## config.mk

```make
export PLATFORM = ihp-sg13g2
export DESIGN_NAME = pipe_mux_reg
export DESIGN_NICKNAME = d
export VERILOG_FILES = /design/src/rtl/pipe_mux_reg.sv
export SDC_FILE = /design/constraint.sdc
export NUM_CORES = 1
export LEC_CHECK = 0
export ABC_AREA = 1
export BUFFER_PORTS_ARGS = -buffer_cell sg13g2_buf_2
export CAP_MARGIN = 20
export CORE_ASPECT_RATIO = 0.6
export CORE_UTILIZATION = 35
export CTS_BUF_LIST = sg13g2_buf_16
export DETAILED_ROUTE_END_ITERATION = 7
export GPL_ROUTABILITY_DRIVEN = 0
export GPL_TIMING_DRIVEN = 1
export HOLD_SLACK_MARGIN = 0.08
export MAX_ROUTING_LAYER = Metal4
export PLACE_DENSITY = 0.7
export SYNTH_ARGS = -nofsm -noshare
export SYNTH_HDL_FRONTEND = slang
export SYNTH_SLANG_ARGS = --single-unit
```

## constraint.sdc

```tcl
create_clock -name Clk -period 0.8 [get_ports Clk]
set_input_delay 0.04 -clock Clk [delete_from_list [all_inputs] [get_ports Clk]]
set_output_delay 0.04 -clock Clk [all_outputs]
set_load 0.01 [all_outputs]
```

## src/rtl/pipe_mux_reg.sv

```systemverilog
// N-to-1 operand mux with a one-cycle output register, stall hold and flush.
// Define PIPE_MUX_SEL_CHECK_EN to add the sticky sel_err out-of-range flag.
module pipe_mux_reg #(
  parameter int WIDTH  = 32,
  parameter int NUM_IN = 4,
  parameter int SEL_W  = 2,
  parameter int CNT_W  = 4
) (
  input  logic                    Clk,
  input  logic                    Reset,
  input  logic [NUM_IN*WIDTH-1:0] in_bus,
  input  logic [SEL_W-1:0]        sel,
  input  logic                    in_valid,
  input  logic                    stall,
  input  logic                    flush,
  output logic [WIDTH-1:0]        out,
  output logic                    out_valid,
  output logic [SEL_W-1:0]        out_sel,
`ifdef PIPE_MUX_SEL_CHECK_EN
  output logic [CNT_W-1:0]        stall_cnt,
  output logic                    sel_err
`else
  output logic [CNT_W-1:0]        stall_cnt
`endif
);

  logic [WIDTH-1:0] selWord;
  logic             selInRange;
  logic [WIDTH-1:0] loadWord;
  logic             loadValid;

  // Out-of-range selects fall through to the last input.
  always_comb begin
    selWord = in_bus[(NUM_IN-1)*WIDTH +: WIDTH];
    for (int i = 0; i < NUM_IN - 1; i++) begin
      if (sel == SEL_W'(i))
        selWord = in_bus[i*WIDTH +: WIDTH];
    end
  end

  assign selInRange = (int'(sel) < NUM_IN);

`ifdef PIPE_MUX_SEL_CHECK_EN
  assign loadWord  = selInRange ? selWord : '0;
  assign loadValid = selInRange & in_valid;
`else
  assign loadWord  = selWord;
  assign loadValid = in_valid;
`endif

  always_ff @(posedge Clk) begin
    if (Reset) begin
      out       <= '0;
      out_valid <= 1'b0;
      out_sel   <= '0;
      stall_cnt <= '0;
    end else if (flush) begin
      out       <= '0;
      out_valid <= 1'b0;
      out_sel   <= '0;
      stall_cnt <= '0;
    end else if (stall) begin
      if (stall_cnt != {CNT_W{1'b1}})
        stall_cnt <= stall_cnt + CNT_W'(1);
    end else begin
      out       <= loadWord;
      out_valid <= loadValid;
      out_sel   <= sel;
      stall_cnt <= '0;
    end
  end

`ifdef PIPE_MUX_SEL_CHECK_EN
  // Sticky: only a load cycle evaluates sel; only Reset clears.
  always_ff @(posedge Clk) begin
    if (Reset)
      sel_err <= 1'b0;
    else if (!flush && !stall && !selInRange)
      sel_err <= 1'b1;
  end
`endif

endmodule
```

==> results of run 1 <==
-- cell usage after synthesis --
cell      number
nor2_2         2
buf_2         11
xnor2_1        1
buf_8          6
nand2_2        4
buf_1          5
nor3_2         1
inv_1         67
o21ai_1        3
xor2_1         1
tiehi          1
dfrbpq_1      39
nor2_1        36
nand3_1       52
nand2_1      174
inv_4          2
a21oi_1       35
buf_4          4
nor2b_1        1
-- area by class of cell --
type                            instances  area share (%)
Clock buffer                            9            5.31
Clock inverter                          1          0.0708
Inverter                               69            5.03
Multi-Input combinational cell        310            32.1
Sequential cell                        39            24.8
Tie cell                               39            3.68
Timing Repair Buffer                  224            29.0
-- per-layer routing --
metal	wire (um)	share of wire (%)
Metal5	0	0
Metal3	7630	48
Metal4	250	1.6
Metal2	7860	50
-- tightest hold or removal path, cell delays in order --
cell     delay [ns]
buf_2          0.06
inv_1          0.03
a21oi_1        0.05
nand2_1        0.04
nand2_1        0.04
-- path summary, 6_finish.rpt --
kind,endpoint,from,slack [ns],cells past startpoint
min reg2reg,out[17],out[17],0.29,2
max,out[4],sel[0],0.09,8
min,out[28],in_bus[92],0.13,5
max reg2reg,stall_cnt[0],stall_cnt[0],0.12,4
-- what timing repair did --
item                                    CTS  global route
hold endpoints to repair                  1             0
resized for setup                         0             2
hold buffers                              1             0
endpoints found under the setup margin    0             3
-- registers in the layout, summed over array words and instances, names as in the netlist --
register,cells
out,32
out_sel,2
out_valid,1
stall_cnt,4
-- logic make-up after synthesis --
| group | count (synthesis) |
|---|---|
| and+or+nand+nor | 270 |
| buffers and inverters | 95 |
| DFF | 39 |
| AOI/OAI and AO/OA | 38 |
| xor gates and xnor gates | 2 |
| other | 1 |
-- power breakdown --
part | switching (mW) | internal [mW]
Sequential | 0.0244 | 2.73
Combinational | 0.389 | 0.403
Clock | 0.642 | 1.63
Total | 1.06 | 4.77
==> flow_summary.yaml, run 1 <==
status:
  outcome: "completed"
synth:
  synth_compound_area_share_pct: 6.76
  ys_seq_elements: 39
  muxShareOfSynthArea_pct: 0
  yosys_warnings: 1
  synthTopCellsByArea: "dfrbpq_1 (37%), nand2_1 (25%), nand3_1 (9.2%)"
  synth_top_area_share_pct: 37.5
  yosysSeqAreaShare_pct: 37.5
  synth_cell_types: 19
  synth_xor_area_share_pct: 0.569
  synth_area_leader_cell: "dfrbpq_1"
  synth_area_sq_um: 5100
  avgSynthCellArea_sq_um: 11.5
  synth_comb_area_leader: "simple AND/OR/NAND/NOR gates"
  synthSimpleGateAreaFrac_pct: 40.9
  syn-instance-count: 445
timing:
  whs_ns: 0.127
  hold_viol: 0
  finalSetupTns_ns: 0
  drv_fanout: 0
  drv_slew: 0
  rsz0062_at_grt: "false"
  worst_pin_slew_ns: 0.193
  period_share_pct: 88.5
  max_slew_margin_pct: 92.3
  finalWorstSetupSlack_ns: 0.0918
  period_needed_ns: 0.708
  fmax_mhz: 1410
  setup_viol: 0
  skew_ns: 0.000762
power_and_ir_drop:
  cellPowerDensity_nw_per_um2: 758
  finalPower_mw: 5.83
  ir_drop_mv: 21.5
  p_leak_nw: 447
clock_network:
  clkTransAtPathRegs_ns: 0.02
  insertion_delay_ns: 0.16
  clockBufferDepth: 2
  cts_root_buf: "buf_16"
  post-cts-setup-buffers: 0
  cts_tree: "built"
  cts.sinks: 39
  ctsHtreeMaxLevel: 3
  cts_buffers: 9
floorplanning:
  n_tap_cell: 0
  num_rows: 24
  die-height_um: 129
  die-area_sq_um: 24500
  io_pins: 174
  core-area_sq_um: 14100
  initial_core_util_pct: 36.1
  die_w_um: 191
setup_path:
  critPathMaxStageDelay_ns: 0.17
  critPathTopFamily: "simple AND/OR/NAND/NOR gates"
  critical_path.startpoint_type: "input port"
  worst_ep_required_time_ns: 0.84
  critical-path-slowest-cell: "nor2_1"
  cp_common_cell: "nand2_1"
  cp_data_arrival_time_ns: 0.75
  worst-path-max-fanout: 6
  end_kind: "register"
  worst-path-buf-inv: 3
  worstSetupPathType: "input port to register"
  crit_chain: "buf_2 -> inv_1 -> nor2_1 -> buf_1 -> nand2_1 -> nand3_1 -> nand2_1 -> nand2_1"
layout:
  layout.cells.non_filler: 691
  final_area_sq_um: 7690
  drive_gt1_share_pct: 32.1
  multiInputGateArea_sq_um: 2470
  final_core_util_pct: 54.5
  fillers: 856
  final_common_cell: "buf_2"
  seq_area_sq_um: 1910
  fin_nets: 827
  area_growth_pct: 50.8
  final_cell_mix: "buf_2 (182), nand2_1 (173), inv_1 (68), nand3_1 (52)"
  diodes: 0
grt:
  use_metal4_pct: 0
  grt.busiest_layer: "Metal2"
  antenna_found_initial: 0
  use_metal3_pct: 15.0
  grt_pass1_vias: 3532
  grt_max_degree: 9
  grt_pass1_wl_mm: 23.7
  grt_use_metal2_pct: 19.9
  grt_use_total_pct: 12.0
  overflow: 0
placement:
  io_buffers: 173
  placed_area_sq_um: 7250
  preCtsSetupSlack_ns: -0.0748
  place_inst: 680
  hpwl_mm: 13.5
routing:
  drt-pass1-iter-count: 4
  drc: 0
  num_vias: 3356
  wl_per_cell_um: 22.8
  wirelength_mm: 15.7
  vias_per_cell: 4.86
  ant_nets: 0
  drtIter0Drc: 159
min_path:
  min_path_type: "input port to register"
flow_run:
  maxCapViolCount: 0
No activity file was read; power rests on OpenSTA's default activity.
==> inputs of run 2 (changes only) <==
- PLACE_DENSITY: 0.7 -> 0.68
- clock period: 0.8 -> 0.9 ns (I/O delays scaled with it)
==> run 2 against run 1 <==
  * Combinational power down 16%
  * Global-route usage about the same
  * Highest routed layer unchanged
  * Sequential share of layout area up 0.62 points
  * First-iteration DRC count down 22%
  * Clock power down 11%
  * Critical path depth down 1
  * Worst hold slack better by 0.0080 ns
  * Sequential power down 11%
==> flow_summary.yaml, run 2 (synthesis gave the netlist of run 1 again) <==
timing:
  period_needed_ns: 0.750
  period_share_pct: 83.3
  whs_ns: 0.135
  rsz0062_at_grt: "false"
  hold_viol: 0
  max_slew_margin_pct: 91.7
  worst_pin_slew_ns: 0.207
  finalWorstSetupSlack_ns: 0.150
  drv_fanout: 0
  fmax_mhz: 1330
  setup_viol: 0
  skew_ns: 0.000930
  drv_slew: 0
  finalSetupTns_ns: 0
clock_network:
  cts.sinks: 39
  cts_tree: "built"
  clockBufferDepth: 2
  clkTransAtPathRegs_ns: 0.02
  insertion_delay_ns: 0.16
  cts_root_buf: "buf_16"
  ctsHtreeMaxLevel: 3
  cts_buffers: 9
routing:
  drt-metal2-wl_mm: 7.90
  drt-pass1-iter-count: 4
  wl_per_cell_um: 23.2
  dr_wl_metal3_mm: 7.75
  wirelength_mm: 15.9
  ant_nets: 0
  route.metal4.wl_um: 293
  num_vias: 3332
  drc: 0
  vias_per_cell: 4.85
  drtIter0Drc: 124
layout:
  final_area_sq_um: 7500
  final_common_cell: "buf_2"
  drive_gt1_share_pct: 30.7
  largestRegisters: "out (32), stall_cnt (4), out_sel (2)"
  diodes: 0
  layout.cells.non_filler: 687
  regMostFlops: "out"
  largest_register_ffs: 32
  final_cell_mix: "buf_2 (186), nand2_1 (174), inv_1 (68), nand3_1 (52)"
  fin_nets: 823
  final_core_util_pct: 53.2
  area_growth_pct: 47.1
power_and_ir_drop:
  p_leak_nw: 443
  cellPowerDensity_nw_per_um2: 687
  ir_drop_mv: 8.17
  finalPower_mw: 5.15
grt:
  grt_pass1_wl_mm: 23.7
  overflow: 0
  grt_pass1_vias: 3571
  antenna_found_initial: 0
  grt_use_total_pct: 12.0
  grt_max_degree: 9
floorplanning:
  die-height_um: 129
  core-area_sq_um: 14100
  io_pins: 174
  initial_core_util_pct: 36.1
  die-area_sq_um: 24500
  n_tap_cell: 0
  die_w_um: 191
  num_rows: 24
setup_path:
  cp_data_arrival_time_ns: 0.79
  critical_path.startpoint_type: "input port"
  worst-path-max-fanout: 8
  worstSetupPathType: "input port to register"
  worst_ep_required_time_ns: 0.94
  end_kind: "register"
status:
  outcome: "completed"
placement:
  place_inst: 675
  hpwl_mm: 13.6
  preCtsSetupSlack_ns: -0.189
  io_buffers: 173
  placed_area_sq_um: 7060
min_path:
  min_path_type: "input port to register"
flow_run:
  maxCapViolCount: 0
-- run 2: cell count changes in the layout (fill, tap and decap cells not counted), moves of 4 or more --
cell	change
buf_2	+4
buf_1	+5
buf_8	-7
buf_4	-6
-- run 2: path summary, 6_finish.rpt --
check	startpoint	end	slack, ns	cells past startpoint
max	stall	out[13]	0.15	7
min	sel[1]	out_sel[1]	0.13	3
max reg2reg	stall_cnt[0]	stall_cnt[0]	0.19	4
min reg2reg	out[19]	out[19]	0.29	2
-- run 2: worst max-delay path, cell delays in order --
cell and delay [ns]:
buf_2 0.07, inv_4 0.03, nor3_2 0.18, buf_8 0.13, buf_1 0.20, nand2_1 0.10, nand2_1 0.05
-- run 2: cell type report --
class / count / area (sq um)
flip-flops and latches: 39 / 1910
inverters: 69 / 386
clock buffers: 9 / 408
multi-input cells: 310 / 2460
tie cells: 39 / 283
clock inverters: 1 / 5.44
fillers: 917 / 6610
repair buffers: 220 / 2050
-- run 2: power by group --
group	total (mW)	internal (mW)	switching (mW)
Sequential	2.45	2.43	0.0226
Combinational	0.664	0.325	0.338
Clock	2.04	1.45	0.584
Total	5.15	4.21	0.945
-- run 2: repair_timing --
| action | in CTS | in global routing |
|---|---|---|
| hold endpoints to repair | 1 | 0 |
| gates resized for setup | 0 | 0 |
| endpoints found under the setup margin | 8 | 0 |
| setup buffers | 1 | 0 |
| hold buffers | 1 | 0 |
-- run 2: per-layer routing --
layer | up-vias | part of all wire (%) | global-route usage [%]
Metal1 | 1819 | - | -
Metal2 | 1459 | 50 | 19.6
Metal3 | 54 | 49 | 15.3
Metal4 | 0 | 1.8 | 0
Metal5 | - | 0 | -
==> inputs of run 3 (changes only) <==
- clock period: 0.9 -> 0.8 ns (I/O delays scaled with it)
==> run 3 against run 2 <==
  * Global-route usage shrank 0.55 points
  * Total power is 13% higher
  * Design area is 1.1% higher
  * First-iteration DRC count up 1.6%
  * Worst hold slack lost 0.022 ns
==> flow_summary.yaml, run 3 (synthesis gave the netlist of run 1 again) <==
floorplanning:
  die-area_sq_um: 24500
  die-height_um: 129
  initial_core_util_pct: 36.1
  die_w_um: 191
  n_tap_cell: 0
  io_pins: 174
  core-area_sq_um: 14100
  num_rows: 24
placement:
  place_inst: 678
  hpwl_mm: 13.1
  io_buffers: 173
  preCtsSetupSlack_ns: -0.0286
power_and_ir_drop:
  p_leak_nw: 448
  internal_power_mw: 4.75
  seq_power_share_pct: 47.5
  ir_drop_mv: 20.9
  p_switching_mw: 1.05
  comb_power_share_pct: 13.0
  swShare_pct: 18.1
  clkPwrFrac_pct: 39.4
  cellPowerDensity_nw_per_um2: 765
layout:
  seq_area_sq_um: 1910
  largestRegisters: "out (32), stall_cnt (4), out_sel (2)"
  diodes: 0
  drive_gt1_share_pct: 31.9
  fin_nets: 825
  final_common_cell: "buf_2"
  layout.cells.non_filler: 689
  multiInputGateArea_sq_um: 2460
  area_growth_pct: 48.7
  final_cell_mix: "buf_2 (189), nand2_1 (174), inv_1 (68), nand3_1 (52)"
  fillers: 876
  regMostFlops: "out"
  largest_register_ffs: 32
timing:
  hold_viol: 0
  setup_viol: 0
  period_share_pct: 87.2
  max_slew_margin_pct: 94.3
  skew_ns: 0.000498
  finalWorstSetupSlack_ns: 0.102
  drv_slew: 0
  rsz0062_at_grt: "false"
  period_needed_ns: 0.698
  worst_pin_slew_ns: 0.142
  fmax_mhz: 1430
  drv_fanout: 0
routing:
  num_vias: 3304
  wl_per_cell_um: 22.1
  drt-metal2-wl_mm: 7.50
  drc: 0
  dr_wl_metal3_mm: 7.29
  route.metal4.wl_um: 457
  drt-pass1-iter-count: 6
  ant_nets: 0
  drtIter0Drc: 126
  wirelength_mm: 15.2
  vias_per_cell: 4.80
clock_network:
  ctsHtreeMaxLevel: 3
  clockBufferDepth: 2
  cts_root_buf: "buf_16"
  insertion_delay_ns: 0.16
  post-cts-setup-buffers: 0
  cts_buffers: 9
  post_cts_resized: 0
  clkTransAtPathRegs_ns: 0.02
  cts.sinks: 39
  cts_tree: "built"
setup_path:
  worst_ep_required_time_ns: 0.83
  worst-path-max-fanout: 4
  end_kind: "register"
  worstSetupPathType: "register to register"
  cp_data_arrival_time_ns: 0.73
  critical_path.startpoint_type: "register"
grt:
  grt_pass1_wl_mm: 22.5
  overflow: 0
  grt_pass1_vias: 3456
  antenna_found_initial: 0
  grt_use_total_pct: 11.4
  grt_max_degree: 9
flow_run:
  maxCapViolCount: 0
status:
  outcome: "completed"
min_path:
  min_path_type: "input port to register"
-- run 3: cell count changes in the layout (fill, tap and decap cells not counted) --
cell | before | now
buf_1 | 26 | 19
buf_8 | 6 | 8
buf_2 | 186 | 189
buf_4 | 1 | 5
-- run 3: final timing paths --
kind,slack [ns],to,depth (start not counted),from
max,0.10,stall_cnt[2],4,stall_cnt[0]
min,0.11,out_sel[1],3,sel[1]
min reg2reg,0.29,out_sel[0],2,out_sel[0]
max reg2reg,0.10,stall_cnt[2],4,stall_cnt[0]
-- run 3: timing repair --
item                       4_1_cts  5_1_grt
setup endpoints to repair        0        0
hold buffers                     1        0
hold endpoints to repair         1        0
-- run 3: layout make-up --
type                            instances  share of cell area, %
Clock buffer                            9                   5.38
Clock inverter                          1                 0.0718
Inverter                               69                   5.10
Multi-Input combinational cell        310                   32.4
Sequential cell                        39                   25.2
Tie cell                               39                   3.73
Timing Repair Buffer                  222                   28.1
-- run 3: layer usage --
metal | global-route usage (%) | vias to the layer above | part of all wire, %
Metal1 | - | 1824 | -
Metal2 | 18.5 | 1404 | 49
Metal3 | 14.4 | 76 | 48
Metal4 | 0.380 | 0 | 3.0
Metal5 | - | - | 0
-- run 3: per-stage QoR --
step / cell area (sq um) / hold slack, ns / util (%) / total power, mW / TNS [ns]
after global placement: 7150 / 0.226 / 50.7 / 3.51 / -0.112
after global routing: 7580 / 0.122 / 53.8 / 6.01 / 0
after CTS: 7580 / 0.105 / 53.8 / 5.84 / 0
after floorplan: 5380 / 0.150 / - / 3.12 / 0
final: 7580 / 0.113 / 53.8 / 5.80 / 0
after detailed placement: 7150 / 0.228 / 50.7 / 3.52 / -0.240
-- run 3: power by group through the flow --
stage	Sequential (mW)	Combinational, mW	Clock [mW]
floorplan	2.78	0.339	0
global placement	2.77	0.733	0
detailed placement	2.78	0.746	0
CTS	2.76	0.752	2.33
global route	2.76	0.838	2.41
finish	2.76	0.755	2.29
-- run 3: critical path: stages (launching register included) --
cell and delay [ns]:
dfrbpq_1 0.21, nand2_1 0.09, nor2b_1 0.09, nand2_1 0.10
a21oi_1 0.09
